==> src/rtl/grb_pkg.sv <==
// Shared GRB LED-protocol definitions: receiver states, pixel width and default timing at 50 MHz.
package grb_pkg;

   typedef enum logic [1:0] {
      WAIT_GAP,
      READY,
      HIGH,
      LOW
   } rx_state_t;

   localparam int PIXEL_BITS        = 24;
   localparam int DEF_T1_THRESH_CYC = 30;
   localparam int DEF_MIN_HIGH_CYC  = 5;
   localparam int DEF_MAX_HIGH_CYC  = 60;
   localparam int DEF_RESET_CYC     = 2500;
   localparam int DEF_CNT_W         = 13;

endpackage

==> src/rtl/sat_counter.sv <==
// Saturating up-counter; clearing while incrementing loads 1 so a new interval can start counted.
module sat_counter #(
   parameter int W = 13
) (
   input  logic         clk,
   input  logic         reset,
   input  logic         clr,
   input  logic         inc,
   output logic [W-1:0] cnt
);

   always_ff @(posedge clk) begin
      if (reset) begin
         cnt <= '0;
      end else if (clr) begin
         cnt <= {{(W-1){1'b0}}, inc};
      end else if (inc && (cnt != '1)) begin
         cnt <= cnt + W'(1);
      end
   end

endmodule

==> src/rtl/grb_pixel_receiver.sv <==
// Single-wire GRB receiver: pulse-width bit decode, 24-bit pixel assembly, latch-gap frame end.
// Define GRB_RX_REORDER_EN to present pixel_data as {R,G,B} instead of wire order {G,R,B}.
module grb_pixel_receiver
   import grb_pkg::*;
#(
   parameter int T1_THRESH_CYC = DEF_T1_THRESH_CYC,
   parameter int MIN_HIGH_CYC  = DEF_MIN_HIGH_CYC,
   parameter int MAX_HIGH_CYC  = DEF_MAX_HIGH_CYC,
   parameter int RESET_CYC     = DEF_RESET_CYC,
   parameter int CNT_W         = DEF_CNT_W
) (
   input  logic                  clk,
   input  logic                  reset,
   input  logic                  din,
   output logic [PIXEL_BITS-1:0] pixel_data,
   output logic                  pixel_valid,
   output logic [CNT_W-1:0]      pixel_index,
   output logic                  frame_done,
   output logic                  bit_error,
   output logic                  busy
);

   localparam logic [CNT_W-1:0] T1_C     = CNT_W'(T1_THRESH_CYC);
   localparam logic [CNT_W-1:0] MIN_C    = CNT_W'(MIN_HIGH_CYC);
   localparam logic [CNT_W-1:0] MAX_LAST = CNT_W'(MAX_HIGH_CYC - 1);
   localparam logic [CNT_W-1:0] GAP_LAST = CNT_W'(RESET_CYC - 1);
   localparam logic [4:0]       LAST_BIT = 5'(PIXEL_BITS - 1);

   rx_state_t             state;
   logic                  din_m, din_s, din_d;
   logic [4:0]            bit_cnt;
   logic [PIXEL_BITS-1:0] shift, shift_next, pixel_word;
   logic [CNT_W-1:0]      high_cnt, low_cnt, pix_cnt;
   logic                  high_clr, high_inc, low_clr, low_inc, pix_clr, pix_inc;
   logic                  rise, fall, glitch, bit_one, timeout, gap_done;

   // NOTE: din is asynchronous; two flops settle metastability, the third gives the edge reference.
   always_ff @(posedge clk) begin
      if (reset) begin
         din_m <= 1'b0;
         din_s <= 1'b0;
         din_d <= 1'b0;
      end else begin
         din_m <= din;
         din_s <= din_m;
         din_d <= din_s;
      end
   end

   assign rise       = din_s & ~din_d;
   assign fall       = ~din_s & din_d;
   assign glitch     = high_cnt < MIN_C;
   assign bit_one    = high_cnt >= T1_C;
   assign timeout    = din_s && (high_cnt >= MAX_LAST);
   assign gap_done   = !din_s && (low_cnt >= GAP_LAST);
   assign shift_next = {shift[PIXEL_BITS-2:0], bit_one};
   assign busy       = (state == HIGH) || (state == LOW);

`ifdef GRB_RX_REORDER_EN
   assign pixel_word = {shift_next[15:8], shift_next[23:16], shift_next[7:0]};
`else
   assign pixel_word = shift_next;
`endif

   // NOTE: every signal assigned here gets a default first so no latch is inferred.
   always_comb begin
      high_clr = 1'b0;
      high_inc = 1'b0;
      low_clr  = 1'b0;
      low_inc  = 1'b0;
      pix_clr  = 1'b0;
      pix_inc  = 1'b0;
      unique case (state)
         WAIT_GAP: begin
            low_clr = din_s;
            low_inc = !din_s;
         end
         READY: begin
            high_clr = rise;
            high_inc = rise;
         end
         HIGH: begin
            if (fall) begin
               low_clr = 1'b1;
               low_inc = !glitch;
               pix_clr = glitch;
               pix_inc = !glitch && (bit_cnt == LAST_BIT);
            end else if (timeout) begin
               low_clr = 1'b1;
               pix_clr = 1'b1;
            end else begin
               high_inc = 1'b1;
            end
         end
         LOW: begin
            if (rise) begin
               high_clr = 1'b1;
               high_inc = 1'b1;
            end else if (gap_done) begin
               pix_clr = 1'b1;
            end else begin
               low_inc = 1'b1;
            end
         end
         default: ;
      endcase
   end

   sat_counter #(.W(CNT_W)) u_high_cnt (
      .clk(clk), .reset(reset), .clr(high_clr), .inc(high_inc), .cnt(high_cnt)
   );
   sat_counter #(.W(CNT_W)) u_low_cnt (
      .clk(clk), .reset(reset), .clr(low_clr), .inc(low_inc), .cnt(low_cnt)
   );
   sat_counter #(.W(CNT_W)) u_pix_cnt (
      .clk(clk), .reset(reset), .clr(pix_clr), .inc(pix_inc), .cnt(pix_cnt)
   );

   // NOTE: sequential state uses non-blocking assignments so all flops update from pre-edge values.
   always_ff @(posedge clk) begin
      if (reset) begin
         state       <= WAIT_GAP;
         bit_cnt     <= '0;
         shift       <= '0;
         pixel_data  <= '0;
         pixel_valid <= 1'b0;
         pixel_index <= '0;
         frame_done  <= 1'b0;
         bit_error   <= 1'b0;
      end else begin
         pixel_valid <= 1'b0;
         frame_done  <= 1'b0;
         bit_error   <= 1'b0;
         unique case (state)
            WAIT_GAP: if (gap_done) state <= READY;
            READY:    if (rise) state <= HIGH;
            HIGH: begin
               if (fall && glitch) begin
                  bit_error <= 1'b1;
                  bit_cnt   <= '0;
                  state     <= WAIT_GAP;
               end else if (fall) begin
                  shift <= shift_next;
                  state <= LOW;
                  if (bit_cnt == LAST_BIT) begin
                     bit_cnt     <= '0;
                     pixel_valid <= 1'b1;
                     pixel_data  <= pixel_word;
                     pixel_index <= pix_cnt;
                  end else begin
                     bit_cnt <= bit_cnt + 5'd1;
                  end
               end else if (timeout) begin
                  bit_error <= 1'b1;
                  bit_cnt   <= '0;
                  state     <= WAIT_GAP;
               end
            end
            LOW: begin
               if (rise) begin
                  state <= HIGH;
               end else if (gap_done) begin
                  // LOW is only reachable after a decoded bit, so the frame is never empty here.
                  frame_done <= 1'b1;
                  bit_error  <= (bit_cnt != '0);
                  bit_cnt    <= '0;
                  state      <= READY;
               end
            end
            default: state <= WAIT_GAP;
         endcase
      end
   end

endmodule

==> config.mk <==
export PLATFORM = ihp-sg13g2
export DESIGN_NAME = grb_pixel_receiver
export DESIGN_NICKNAME = d
export VERILOG_FILES = /design/src/rtl/grb_pkg.sv /design/src/rtl/sat_counter.sv /design/src/rtl/grb_pixel_receiver.sv
export SDC_FILE = /design/constraint.sdc
export NUM_CORES = 1
export LEC_CHECK = 0
export BUFFER_PORTS_ARGS = -buffer_cell sg13g2_buf_2
export CORE_ASPECT_RATIO = 1.1
export CORE_MARGIN = 24
export CORE_UTILIZATION = 55
export DETAILED_ROUTE_END_ITERATION = 6
export PLACE_DENSITY = 0.78
export SETUP_SLACK_MARGIN = 0.1
export SLEW_MARGIN = 20
export SYNTH_ARGS = -nofsm -noshare
export SYNTH_HDL_FRONTEND = slang
export SYNTH_SLANG_ARGS = --single-unit
==> constraint.sdc <==
create_clock -name clk -period 1.6 [get_ports clk]
set_input_delay 0.32 -clock clk [delete_from_list [all_inputs] [get_ports clk]]
set_output_delay 0.32 -clock clk [all_outputs]
set_load 0.01 [all_outputs]
== Word-level counts from Yosys, hierarchy flattened ==
Cells that the tools add are included.
Word-level totals
  RAM bits: 0
  latch bits: 0
  word-level logic and storage cells: 113
  register bits after elaboration: 112
  memory bits (read-only): 0
  output and inout bits: 41
  input port bits: 3
  memories kept: 0
Operators by class
  mux-type cells: 44
  bitwise logic cells: 8
  shifts and indexed selects: 0
  equal/unequal tests: 11
  divide/modulo/power cells: 0
  multiply operators: 0
  $lt $le $gt $ge: 4
  reductions and logical operators: 25
  $add $sub $neg: 4
Operator list (count)
  adder 13 x 1 -> 13 bit, second input constant: 3
  != test 13 bit, second input constant: 3
  2-to-1 mux 5 bit: 6
  2-to-1 mux 1 bit: 24
  greater-or-equal comparator 13 x 12 -> 1 bit, second input constant: 1
  greater-or-equal comparator 13 x 5 -> 1 bit, second input constant: 1
  greater-or-equal comparator 13 x 6 -> 1 bit, second input constant: 1
  less-than comparator 13 x 3 -> 1 bit, second input constant: 1
  2-to-1 mux 2 bit: 6
  case mux 5 bit (2 select lines): 1
  case mux 1 bit (2 select lines): 4
  case mux 2 bit (4 select lines): 1
  AND reduction 4 bit: 2
  nonzero test 2 bit: 4
  OR reduction 2 bit: 4
  logical AND 1 bit: 7
  != test 2 bit, second input constant: 3
  NOT 1 bit: 6
  case mux 1 bit (3 select lines): 2
  adder 5 x 1 -> 5 bit, second input constant: 1
  == test 5 bit, second input constant: 1
  nonzero test 5 bit: 1
  == test 2 bit, second input constant: 2
  != test 4 x 3 -> 1 bit, second input constant: 1
  other kinds (8): 10

== Longest topological paths before layout ==
Gate-level depths: netlist of run 1.
  word-level depth: 8
  depth in mapped cells: 10
  mapped depth without buffers: 6

== Hierarchy ==
Synthesis of run 1 repeated with hierarchy kept, for this count alone.
Second synthesis, totals
  cells, all modules: 616
  area, all modules: 10100.7 um^2
By module, submodules not included
  grb_pixel_receiver: cells an instance 367, area each 6198.0 um^2, instances 1, seq. area each 3576.2 um^2
  sat_counter: cells an instance 83, area each 1300.9 um^2, instances 3, seq. area each 636.9 um^2

== Worst setup path before layout of run 1 ==
Ideal clock, no wire load.
  path kind: reg-to-reg
  start: reg u_high_cnt.cnt[8]
  end: reg u_high_cnt.cnt[5]
  stages on the path, launching flop included: 9
  clock period less this slack: 1310 ps
  required time: 1474 ps
  slack: 290 ps
  setup time: 126 ps
  buffers on the path: 2
  arrival: 1183 ps
  cells stage by stage: dfrbpq_1 buf_8 nor4_2 and2_1 buf_8 nand4_1 a221oi_1 a21o_1 a21oi_1
Between the ends
  longest elaborated chain between the ends: 6
  elaborated cells between the ends (all ways): 7
  classes of those cells: order compare: 1; eq/ne: 1; mux: 3; reduce/logical: 2
Ends and longest elaborated chain
  start, declared: RTL line sat_counter.sv:9  | output logic [W-1:0] cnt
  start signal, assigned: RTL line sat_counter.sv:16  | cnt <= {{(W-1){1'b0}}, inc};
  start signal, assigned: RTL line sat_counter.sv:18  | cnt <= cnt + W'(1);
  greater-or-equal comparator 13 x 6 -> 1 bit: RTL line grb_pixel_receiver.sv:54  | assign timeout = din_s && (high_cnt >= MAX_LAST);
  logical AND 1 bit: RTL line grb_pixel_receiver.sv:54
  2-to-1 mux 1 bit: RTL line grb_pixel_receiver.sv:88  | end else if (timeout) begin
  2-to-1 mux 1 bit: RTL line grb_pixel_receiver.sv:83  | if (fall) begin
  case mux 1 bit (3 select lines): RTL line grb_pixel_receiver.sv:73  | unique case (state)
  logical AND 1 bit (*): RTL line sat_counter.sv:17  | end else if (inc && (cnt != '1)) begin
Every way passes the cells marked *; elsewhere a longest branch is shown, timed or not.
A chain may end at the register's enable or synchronous reset.

== Final worst setup path of run 1 ==
  start: reg state[1]
  end: reg u_low_cnt.cnt[8]
Between the ends
  longest elaborated chain between the ends: 3
  elaborated cells between the ends (all ways): 7
  classes of those cells: eq/ne: 2; mux: 2; reduce/logical: 3
Ends and longest elaborated chain
  start, declared: RTL line grb_pixel_receiver.sv:29  | rx_state_t state;
  start signal, assigned: RTL line grb_pixel_receiver.sv:122  | state <= WAIT_GAP;
  start signal, assigned: RTL line grb_pixel_receiver.sv:135  | WAIT_GAP: if (gap_done) state <= READY;
  start signal, assigned: RTL line grb_pixel_receiver.sv:136  | READY: if (rise) state <= HIGH;
  == test 2 bit or logical NOT 2 bit (tied branches): RTL line grb_pixel_receiver.sv:73
  case mux 1 bit (2 select lines) or case mux 1 bit (3 select lines) (tied branches): RTL line grb_pixel_receiver.sv:73
  OR reduction 2 bit (no line) or logical AND 1 bit (tied branches)
  end signal, assigned: RTL line sat_counter.sv:16
  end signal, assigned: RTL line sat_counter.sv:18
  end, declared: RTL line sat_counter.sv:9
Parallel ways exist; a longest one is shown, timed or not.

==> summary.md, run 1 <==
| Metric | Value |
|---|---|
| RR Startpoint | state[1]$_SDFFE_PP0P_ |
| Critical Path Start | state[1]$_SDFFE_PP0P_ |
| Sequential group share of total power | 0.719 |
| Ratio of cells with drive above 1 in the final layout | 0.116 |
| Post-DP Area | ~11,000 um2 |
| Multi-input gate area | between 4000 and 5000 um2 |
| MaxCap Viol Count | 0 |
| Top delay family on crit path | buffers and inverters |
| Syn Std Cell Area | 10,100 um2 |
| RR Endpoint | u_low_cnt.cnt[8]$_SDFFE_PP0P_ |
| Actual slew at the worst max-slew pin | between 0.2 and 0.3 ns |
| Number of global-route vias before repair | 4,571 |
| Final setup fails | 0 |
| Non-Filler Instances | 822 |
| Post-layout min period | approximately 1.4 ns |
| Synthesis warning total | 1 |
| Hold WC Path Type | in2reg |
| Core Region | roughly 18,000 um2 |
| Crit path DAT | 1.63 ns |
| Synth Area per Inst | 16.2 um2 |
| Post-synthesis sequential area ratio | 0.542 |
| Status | complete, but fails checks |
| Diode count | 0 |
| Final Cycle Share | 0.880 |
| Global-route wire length before repair | around 27,000 um |
| Required @ worst endpoint | 1.82 ns |
| Total number of vias | 4,641 |
| Row cnt | 36 |
| P per Cell Area | roughly 440 nW/um2 |
| Metal4 global-route usage | 0 |
| Clock share of power | 0.260 |
| CTS tree | built |
| Layout area overhead | 17.6% |
| Synth unique cells | 33 |
| Routed Antenna Nets | 0 |
| Leak pwr | around 410 nW |
| Yosys top cell area share | 0.542 |
| Net Sw Power | between 0.7 and 0.8 mW |
| Violated checks | max-fanout violations |
| Max IR drop VDD | roughly 5.8 mV |
| Largest area contributor in the netlist | dfrbpq_1 |
| Max frequency | just over 700 MHz |
| Clock skew | 0.00542 ns |
| WP depth | 8 |
| Max-fanout violation count | 1 |
| Initial antenna violation count | 0 |
| Most used routing layer | Metal2 |
| Via density | around 5.6 |
| Synth Instances | 626 |
| Crit path buf inv count | 2 |
| P_int | roughly 4.6 mW |
| Drt drc | 0 |
| Drt pass-1 iters | 5 |
| GPL Wtd Cong | between 0.5 and 0.6 |
| IO buf count | 43 |
| Comb power frac | 0.021 |
| Final hold viol count | 0 |
| Die ar. | between 30,000 and 40,000 um2 |
| Reg2Reg Depth | 8 |
| Clock latency on the worst-skew pair | 0.34 ns |
| Worst setup path end | u_low_cnt.cnt[8]$_SDFFE_PP0P_ |
| Clock Tree Root | buf_4 |
| Clock Path Buffers | 2 |
| Initial DRC count | roughly 260 |
| Metal3 GRT Util | 0.0957 |
| WL per Instance | 20.2 um |
| Cell Count Post-Placement | 791 |
| DP Wirelength | 12,900 um |
| Reg clk slew, reported paths | 0.04 ns |
| RSZ-0062 raised after global routing | false |
| Hold Crit Start | din |
| CTS Hold Bufs | 0 |
| Area contributors post-synth | dfrbpq_1 54%, nand2_1 10%, a21oi_1 8.6%, nand3_1 2.9%, and2_1 2.2% |
| Maximum fanout along the worst path | 8 |
| Total Neg Setup Slack | 0 ns |
| Die W | between 150 and 200 um |
| Nets | just over 800 |
| Crit-path cells | buf_1 -> and2_1 -> o21ai_1 -> a21oi_1 -> a22oi_1 -> buf_2 -> nor3_1 -> mux2_1 |
| Die H | ~190 um |
| Grt Metal2 use | 0.182 |
| FF/Latch Area | ~5500 um2 |
| Layout fillers | 857 |
| Tap cell count | 0 |
| Final wirelength | between 15,000 and 20,000 um |
| Setup CP Type | reg2reg |
| Starting density of the core | 0.576 |
| CP endpoint kind | flop |
| Sink Count | roughly 110 |
| Net Sw Frac | 0.134 |
| All-Layer GR Usage | 0.0671 |
| Crit path largest cell delay | approximately 0.25 ns |
| Startpoint type of the worst setup path | flop |
| Num ports | 44 |
| Aggregate global routing overflow | 0 |
| Seq cells post-synth | 112 |
| H-Tree Depth | 4 |
| Fin. max-slew vios | 0 |
| Slowest CP cell | dfrbpq_1 |
| Largest net degree at the start of global routing | 17 |
| Worst R2R Setup Slack | ~0.19 ns |
| Fin area | approximately 12,000 um2 |
| Total clock buffers created by CTS | 17 |
| Rel. slew slack | 0.895 |
## sequential cells by signal (all words and copies together) (netlist names)
name            flops
bit_cnt             5
bit_error           1
din_d               1
din_m               1
din_s               1
frame_done          1
pixel_data         24
pixel_index        13
pixel_valid         1
shift              23
state               2
u_high_cnt.cnt     13
u_low_cnt.cnt      13
u_pix_cnt.cnt      13
## placed cells by master (no fill, tap or decap), types with 3 or more instances in the layout
cell / Yosys / routed
nand3_1: 32 / 32
nor4_2: 3 / 5
and3_1: 5 / 5
nor2b_1: 8 / 7
a221oi_1: 8 / 8
and2_1: 25 / 24
mux2_1: 5 / 5
xnor2_1: 10 / 10
a21o_1: 7 / 7
buf_8: 2 / 16
nand2_1: 139 / 139
or3_1: 9 / 9
a21oi_1: 96 / 95
nor3_1: 13 / 12
a22oi_1: 4 / 4
dfrbpq_1: 112 / 111
o21ai_1: 19 / 19
nand4_1: 14 / 14
nand2b_1: 5 / 5
xor2_1: 3 / 3
buf_1: 24 / 48
tiehi: 1 / 112
or2_1: 5 / 5
inv_1: 18 / 18
buf_2: 17 / 64
nor2_1: 29 / 28
## layout make-up
type,instances,share of cell area
Timing Repair Buffer,113,0.0793
Sequential cell,112,0.461
Tie cell,112,0.0683
Clock buffer,17,0.0329
Inverter,18,0.00823
Multi-Input combinational cell,450,0.350
## synthesized netlist by cell type
library cell / number
a21o_1: 7
a21oi_1: 96
a221oi_1: 8
a22oi_1: 4
and2_1: 25
and3_1: 5
and3_2: 1
and4_1: 2
buf_1: 24
buf_2: 17
buf_4: 2
buf_8: 2
dfrbpq_1: 112
inv_1: 18
mux2_1: 5
nand2_1: 139
nand2b_1: 5
nand3_1: 32
nand3b_1: 2
nand4_1: 14
nor2_1: 29
nor2_2: 1
nor2b_1: 8
nor3_1: 13
nor4_1: 4
nor4_2: 3
o21ai_1: 19
or2_1: 5
or3_1: 9
or4_1: 1
tiehi: 1
xnor2_1: 10
xor2_1: 3
## worst min-delay path by stage
stage / endpoint / cells after the start
floorplan: din_s$_SDFF_PP0_ / 1
global placement: din_s$_SDFF_PP0_ / 1
detailed placement: din_s$_SDFF_PP0_ / 1
CTS: din_m$_SDFF_PP0_ / 2
global route: din_m$_SDFF_PP0_ / 2
finish: din_m$_SDFF_PP0_ / 2
## power by group through the flow
| stage | Clock (mW) | Combinational (mW) | Sequential (mW) |
|---|---|---|---|
| 6_report | 1.37 | 0.109 | 3.80 |
| 2_1_floorplan | 0 | 0.0801 | 3.84 |
| 5_1_grt | 1.49 | 0.125 | 3.79 |
| 4_1_cts | 1.41 | 0.100 | 3.80 |
| 3_5_place_dp | 0 | 0.100 | 3.84 |
| 3_3_place_gp | 0 | 0.0979 | 3.84 |
## routing by layer
| metal | vias up | share of wire | routed length (um) |
|---|---|---|---|
| Metal1 | 2494 | - | - |
| Metal4 | 0 | 0.027 | 446 |
| Metal3 | 97 | 0.40 | 6660 |
| Metal5 | - | 0 | 0 |
| Metal2 | 2050 | 0.57 | 9540 |
## cells by family (layout without fill, tap and decap cells)
| logic type | after synthesis | in the layout | synth area share |
|---|---|---|---|
| AO/OA/AOI/OAI | 134 | 134 | 0.128 |
| other | 1 | 112 | 0.000717 |
| flip-flops | 112 | 112 | 0.542 |
| buffers and inverters | 63 | 148 | 0.0497 |
| multiplexers | 5 | 5 | 0.00897 |
| XOR/XNOR | 13 | 13 | 0.0187 |
| AND/OR/NAND/NOR | 298 | 298 | 0.252 |
## stage by stage
stage / setup slack (ns) / hold WS (ns) / total power, mW / util
finish: 0.191 / 0.131 / 5.28 / 0.677
global route: 0.0750 / 0.104 / 5.41 / 0.677
CTS: 0.101 / 0.116 / 5.31 / 0.667
detailed placement: 0.0666 / 0.250 / 3.94 / 0.645
global placement: 0.121 / 0.248 / 3.94 / 0.645
floorplan: 0.290 / 0.246 / 3.92 / -
## repair_timing
action                     4_1_cts  5_1_grt
setup endpoints to repair       12       74
pin swaps                        1       14
setup buffers                    1       13
resized for setup                1       18
gates cloned                     0        0
## worst reg2reg max path, stage by stage (launching register included)
cell,delay [ns]
dfrbpq_1,0.25
buf_1,0.16
and2_1,0.15
o21ai_1,0.08
a21oi_1,0.09
a22oi_1,0.10
buf_2,0.13
nor3_1,0.14
mux2_1,0.19
Note: power is estimated with default switching activity, not from simulation.
==> run 2, diff against run 1 <==
--- a/config.mk
+++ b/config.mk
@@ -11,7 +11,7 @@
 export CORE_UTILIZATION = 55
 export DETAILED_ROUTE_END_ITERATION = 6
 export PLACE_DENSITY = 0.78
-export SETUP_SLACK_MARGIN = 0.1
+export SETUP_SLACK_MARGIN = 0.4
 export SLEW_MARGIN = 20
 export SYNTH_ARGS = -nofsm -noshare
 export SYNTH_HDL_FRONTEND = slang
==> run 2 against run 1 <==
Net effect:
- the flow still finishes with violations (max-fanout violations)
- register-to-register slack got worse by 0.04 ns
- wire length increased by 36%
- via count increased by 15%
- setup slack got worse by 0.043 ns
- clock skew about the same
- final cell count increased by 7.2%
- final area increased by 18%
- non-clock buffer count increased by 44
- die area unchanged
- critical path depth increased by 1
- worst hold slack improved by 0.0011 ns
- sequential cell count unchanged
- highest routed layer is now Metal5
==> summary.md, run 2 (synthesis results as in run 1) <==
| Metric | Value |
|---|---|
| Number of flip-flops in the largest register | 24 (unchanged) |
| Clock skew | 0.00584 ns (was 0.00542 ns) |
| Num ports | 44 (unchanged) |
| Initial DRC count | 541 (was 256) |
| Startpoint type of the worst setup path | flop (unchanged) |
| Drt pass-1 iters | 4 (was 5) |
| Most flops, register | pixel_data (unchanged) |
| Post-layout min period | 1.45 ns (was 1.41 ns) |
| Routed Antenna Nets | 0 (unchanged) |
| Rel. slew slack | 0.892 (was 0.895) |
| Required @ worst endpoint | 1.83 ns (was 1.82 ns) |
| Clock Tree Root | buf_4 (unchanged) |
| CTS tree | built (unchanged) |
| Leak pwr | 346 nW (was 406 nW) |
| Actual slew at the worst max-slew pin | 0.271 ns (was 0.264 ns) |
| Ratio of cells with drive above 1 in the final layout | 0.363 (was 0.116) |
| Final setup fails | 0 (unchanged) |
| Non-Filler Instances | 881 (was 822) |
| Final wirelength | 22,600 um (was 16,600 um) |
| MaxCap Viol Count | 0 (unchanged) |
| Die W | 177 um (unchanged) |
| Max frequency | 689 MHz (was 710 MHz) |
| CP endpoint kind | flop (unchanged) |
| Setup CP Type | reg2reg (unchanged) |
| GPL Wtd Cong | 0.509 (was 0.506) |
| H-Tree Depth | 4 (unchanged) |
| Largest net degree at the start of global routing | 17 (unchanged) |
| Tap cell count | 0 (unchanged) |
| Hold path cells | 2 (unchanged) |
| Number of global-route vias before repair | 4,924 (was 4,571) |
| Total Power | 5.49 mW (was 5.28 mW) |
| Violated checks | max-fanout violations (unchanged) |
| Biggest regs | pixel_data: 24 flops, shift: 23 flops (unchanged) |
| Clock Path Buffers | 2 (unchanged) |
| Layout area overhead | 39.2% (was 17.6%) |
| Reg2Reg Depth | 9 (was 8) |
| Commonest non-fill, non-tap cell in the layout | tiehi (was nand2_1) |
| Starting density of the core | 0.576 (unchanged) |
| Nets | 871 (was 827) |
| WL per Instance | 25.7 um (was 20.2 um) |
| DR WL Metal3 | 8160 um (was 6660 um) |
| Sink Count | 112 (unchanged) |
| IO buf count | 43 (unchanged) |
| Metal4 WL | 1540 um (was 446 um) |
| Total Neg Setup Slack | 0 ns (unchanged) |
| Drt drc | 0 (unchanged) |
| Die ar. | 33,700 um2 (unchanged) |
| Max IR drop VDD | 4.18 mV (was 5.76 mV) |
| Most frequent cells in the layout | 112 x tiehi, 98 x nand2_2, 93 x dfrbpq_1 (was 139 x nand2_1, 112 x tiehi, 111 x dfrbpq_1) |
| DP Wirelength | 12,700 um (was 12,900 um) |
| Final Cycle Share | 0.907 (was 0.880) |
| Die H | 190 um (unchanged) |
| Maximum fanout along the worst path | 7 (was 8) |
| Hold WC Path Type | in2reg (unchanged) |
| Crit path DAT | 1.68 ns (was 1.63 ns) |
| RSZ-0062 raised after global routing | true (was false) |
| Reg clk slew, reported paths | 0.04 ns (about the same) |
| Fin. max-slew vios | 0 (unchanged) |
| Clock latency on the worst-skew pair | 0.35 ns (was 0.34 ns) |
| P per Cell Area | 389 nW/um2 (was 444 nW/um2) |
| Via density | 6.07 (was 5.65) |
| Metal2 wire length | 12,900 um (was 9540 um) |
| Core Region | 17,600 um2 (unchanged) |
| Cell Count Post-Placement | 789 (was 791) |
| Row cnt | 36 (unchanged) |
| All-Layer GR Usage | 0.0775 (was 0.0671) |
| Global-route wire length before repair | 31,000 um (was 27,100 um) |
| Initial antenna violation count | 0 (unchanged) |
| CTS Hold Bufs | 0 (unchanged) |
| Max-fanout violation count | 1 (unchanged) |
| Aggregate global routing overflow | 0 (unchanged) |
| Diode count | 0 (unchanged) |
| Total clock buffers created by CTS | 17 (unchanged) |
| Final hold viol count | 0 (unchanged) |
| Status | complete, but fails checks (unchanged) |
| Total number of vias | 5,345 (was 4,641) |
==> run 2: worst paths after layout <==
path | start | endpoint | slack (ns)
hold / removal | din | din_m$_SDFF_PP0_ | 0.13
setup reg to reg | u_high_cnt.cnt[2]$_SDFFE_PP0P_ | u_pix_cnt.cnt[2]$_SDFFE_PP0P_ | 0.15
hold reg to reg | din_m$_SDFF_PP0_ | din_s$_SDFF_PP0_ | 0.27
setup / recovery | u_high_cnt.cnt[2]$_SDFFE_PP0P_ | u_pix_cnt.cnt[2]$_SDFFE_PP0P_ | 0.15
==> run 2: area by class of cell <==
type | instances | area (um2)
Sequential cell | 112 | 5520
Multi-Input combinational cell | 450 | 4860
Fill cell | 595 | 3480
Timing Repair Buffer | 157 | 2290
Inverter | 18 | 99.8
Tie cell | 112 | 813
Clock buffer | 32 | 501
==> run 2: timing repair <==
action	4_1_cts	5_1_grt
endpoints found under the setup margin	107	108
pin swaps	63	55
hold endpoints to repair	0	0
gates resized for setup	139	151
setup buffers	35	25
==> run 2: per-layer routing <==
layer   vias up  track usage  part of all wire
Metal5        -            0            0.0019
Metal4        9      0.00146             0.068
Metal3      239        0.107              0.36
Metal2     2487        0.213              0.57
Metal1     2610            -                 -
==> run 2: power breakdown <==
group | internal (mW) | switching, mW
logic | 0.0369 | 0.0985
clock network | 0.862 | 0.690
registers | 3.79 | 0.00767
total | 4.69 | 0.796
==> run 2: critical path, stage by stage (launching register included) <==
cell	delay, ns
dfrbpq_2	0.23
o21ai_1	0.07
nand4_1	0.07
buf_2	0.12
buf_2	0.09
and3_2	0.21
buf_8	0.12
nand4_1	0.18
xnor2_1	0.15
and2_1	0.11
==> run 2: per-stage QoR <==
step                      instance area, um2  worst slack (ns)  utilization  hold slack (ns)
after floorplan                        10900             0.327            -            0.246
after global placement                 11400             0.114        0.647            0.250
after detailed placement               11400            0.0572        0.647            0.263
after CTS                              13000             0.280        0.738            0.120
after global routing                   14100            0.0853        0.802           0.0969
final                                  14100             0.149        0.802            0.132
==> run 3, diff against run 2 <==
--- a/config.mk
+++ b/config.mk
@@ -8,9 +8,9 @@
 export BUFFER_PORTS_ARGS = -buffer_cell sg13g2_buf_2
 export CORE_ASPECT_RATIO = 1.1
 export CORE_MARGIN = 24
-export CORE_UTILIZATION = 55
+export CORE_UTILIZATION = 46
 export DETAILED_ROUTE_END_ITERATION = 6
-export PLACE_DENSITY = 0.78
+export PLACE_DENSITY = 0.68
 export SETUP_SLACK_MARGIN = 0.4
 export SLEW_MARGIN = 20
 export SYNTH_ARGS = -nofsm -noshare
==> run 3 against run 2 <==
Net effect:
- the flow still finishes with violations (max-fanout violations)
- global-route usage down 1.4 points
- clock power rose by 55%
- sequential share of layout area increased by 0.12 points
- register-to-register slack better by 0.04 ns
- power increased by 16%
- first-iteration DRC count fell by 31%
- wire length down 17%
- final area shrank 0.37%
- sequential cell count stayed put
- critical path type unchanged
==> summary.md, run 3 (synthesis results as in run 1) <==
| Metric | Value |
|---|---|
| Fin. max-slew vios | 0 (unchanged) |
| Total Neg Setup Slack | 0 ns (unchanged) |
| Reg clk slew, reported paths | 0.03 ns (was 0.04 ns) |
| Total clock buffers created by CTS | 17 (unchanged) |
| Starting density of the core | 0.474 (was 0.576) |
| Diode count | 0 (unchanged) |
| Hold WC Path Type | in2reg (unchanged) |
| Net Sw Power | 0.903 mW (was 0.796 mW) |
| Num ports | 44 (unchanged) |
| Net Sw Frac | 0.142 (was 0.145) |
| Sequential group share of total power | 0.600 (was 0.693) |
| Initial antenna violation count | 0 (unchanged) |
| Final setup fails | 0 (unchanged) |
| Startpoint type of the worst setup path | flop (unchanged) |
| Status | complete, but fails checks (unchanged) |
| H-Tree Depth | 4 (unchanged) |
| DP Wirelength | 12,700 um (about the same) |
| P_int | 5.45 mW (was 4.69 mW) |
| GPL Wtd Cong | 0.506 (was 0.509) |
| Aggregate global routing overflow | 0 (unchanged) |
| Drt pass-1 iters | 4 (unchanged) |
| Setup CP Type | reg2reg (unchanged) |
| Non-Filler Instances | 892 (was 881) |
| Tap cell count | 0 (unchanged) |
| Max IR drop VDD | 7.58 mV (was 4.18 mV) |
| Drt drc | 0 (unchanged) |
| Crit path DAT | 1.59 ns (was 1.68 ns) |
| Max frequency | 708 MHz (was 689 MHz) |
| Actual slew at the worst max-slew pin | 0.292 ns (was 0.271 ns) |
| Maximum fanout along the worst path | 5 (was 7) |
| Initial DRC count | 374 (was 541) |
| Pre-CTS setup slack | 0.124 ns (was 0.0572 ns) |
| Number of flip-flops in the largest register | 24 (unchanged) |
| CP endpoint kind | flop (unchanged) |
| Via density | 5.55 (was 6.07) |
| Worst R2R Setup Slack | 0.19 ns (was 0.15 ns) |
| All-Layer GR Usage | 0.0637 (was 0.0775) |
| Most flops, register | pixel_data (unchanged) |
| Violated checks | max-fanout violations (unchanged) |
| Total number of vias | 4,951 (was 5,345) |
| Cell Count Post-Placement | 790 (was 789) |
| Largest net degree at the start of global routing | 17 (unchanged) |
| P per Cell Area | 453 nW/um2 (was 389 nW/um2) |
| Die H | 204 um (was 190 um) |
| CTS tree | built (unchanged) |
| Comb power frac | 0.022 (was 0.025) |
| Routed Antenna Nets | 0 (unchanged) |
| Clock skew | 0.00668 ns (was 0.00584 ns) |
| MaxCap Viol Count | 0 (unchanged) |
| Nets | 882 (was 871) |
| Core Region | 21,300 um2 (was 17,600 um2) |
| Die ar. | 38,600 um2 (was 33,700 um2) |
| Layout area overhead | 38.7% (was 39.2%) |
| RSZ-0062 raised after global routing | true (unchanged) |
| CTS Hold Bufs | 0 (unchanged) |
| Leak pwr | 559 nW (was 346 nW) |
| Sink Count | 112 (unchanged) |
| Post-layout min period | 1.41 ns (was 1.45 ns) |
| IO buf count | 43 (unchanged) |
| Max-fanout violation count | 1 (unchanged) |
| Commonest non-fill, non-tap cell in the layout | tiehi (unchanged) |
| Required @ worst endpoint | 1.78 ns (was 1.83 ns) |
| Biggest regs | pixel_data: 24 flops, shift: 23 flops (unchanged) |
| Final hold viol count | 0 (unchanged) |
| WL per Instance | 21.1 um (was 25.7 um) |
| Ratio of cells with drive above 1 in the final layout | 0.324 (was 0.363) |
| Number of global-route vias before repair | 4,876 (was 4,924) |
| Final worst slack | 0.188 ns (was 0.149 ns) |
| Most frequent cells in the layout | 112 x tiehi, 95 x dfrbpq_1, 82 x buf_1 (was 112 x tiehi, 98 x nand2_2, 93 x dfrbpq_1) |
| Clock share of power | 0.378 (was 0.283) |
| Die W | 189 um (was 177 um) |
| Final Cycle Share | 0.882 (was 0.907) |
| Rel. slew slack | 0.884 (was 0.892) |
| Clock Tree Root | buf_8 (was buf_4) |
| Final wirelength | 18,900 um (was 22,600 um) |
| Clock latency on the worst-skew pair | 0.30 ns (was 0.35 ns) |
| Row cnt | 40 (was 36) |
| Global-route wire length before repair | 29,800 um (was 31,000 um) |
| Clock Path Buffers | 2 (unchanged) |
-- run 3: cell count changes in the layout (fill, tap and decap cells not counted), moves of 9 or more --
| cell | delta |
|---|---|
| nand2_1 | +35 |
| nand2_2 | -35 |
| buf_1 | +19 |
| buf_8 | -14 |
| a21oi_1 | -9 |
| a21oi_2 | +9 |
-- run 3: worst paths after layout --
check,startpoint,to,cells past startpoint
max,u_high_cnt.cnt[0]$_SDFFE_PP0P_,bit_cnt[3]$_SDFFE_PP0P_,11
min,din,din_m$_SDFF_PP0_,2
max reg2reg,u_high_cnt.cnt[0]$_SDFFE_PP0P_,bit_cnt[3]$_SDFFE_PP0P_,11
min reg2reg,din_m$_SDFF_PP0_,din_s$_SDFF_PP0_,1
-- run 3: worst max-delay path: stages (launching register included) --
cell      delay (ns)
dfrbpq_2        0.21
o21ai_1         0.17
nand4_1         0.16
buf_2           0.13
buf_1           0.07
buf_2           0.07
buf_2           0.08
nand2_2         0.05
nor2_2          0.04
o21ai_1         0.15
buf_1           0.11
a21oi_1         0.05
-- run 3: power groups by stage --
stage | registers [mW] | logic, mW | clock network (mW)
2_1_floorplan | 3.84 | 0.0811 | 0
3_3_place_gp | 3.84 | 0.0978 | 0
3_5_place_dp | 3.84 | 0.0995 | 0
4_1_cts | 3.81 | 0.114 | 2.45
5_1_grt | 3.81 | 0.158 | 2.54
6_report | 3.81 | 0.141 | 2.40
-- run 3: repair_timing --
item / CTS / global route
pin swaps: 57 / 77
gates resized for setup: 103 / 145
setup buffers: 38 / 32
endpoints found under the setup margin: 104 / 109
-- run 3: cell type report --
class / count / area, um2
fillers: 992 / 7300
inverters: 18 / 98.0
clock buffers: 32 / 858
repair buffers: 168 / 1920
flip-flops and latches: 112 / 5520
multi-input cells: 450 / 4830
tie cells: 112 / 813
-- run 3: stage by stage --
step / util / instance area [um2] / power, mW / hold WS (ns)
6_report: 0.658 / 14000 / 6.35 / 0.173
5_1_grt: 0.658 / 14000 / 6.51 / 0.148
4_1_cts: 0.614 / 13100 / 6.37 / 0.152
3_5_place_dp: 0.531 / 11300 / 3.94 / 0.250
3_3_place_gp: 0.531 / 11300 / 3.94 / 0.249
2_1_floorplan: - / 10900 / 3.92 / 0.246
-- run 3: per-layer routing --
layer | global-route usage | wire length, um | part of all wire | up-vias
Metal5 | 0 | 0 | 0 | -
Metal1 | - | - | - | 2635
Metal3 | 0.0888 | 7190 | 0.38 | 131
Metal4 | 0 | 668 | 0.035 | 0
Metal2 | 0.176 | 11000 | 0.58 | 2185
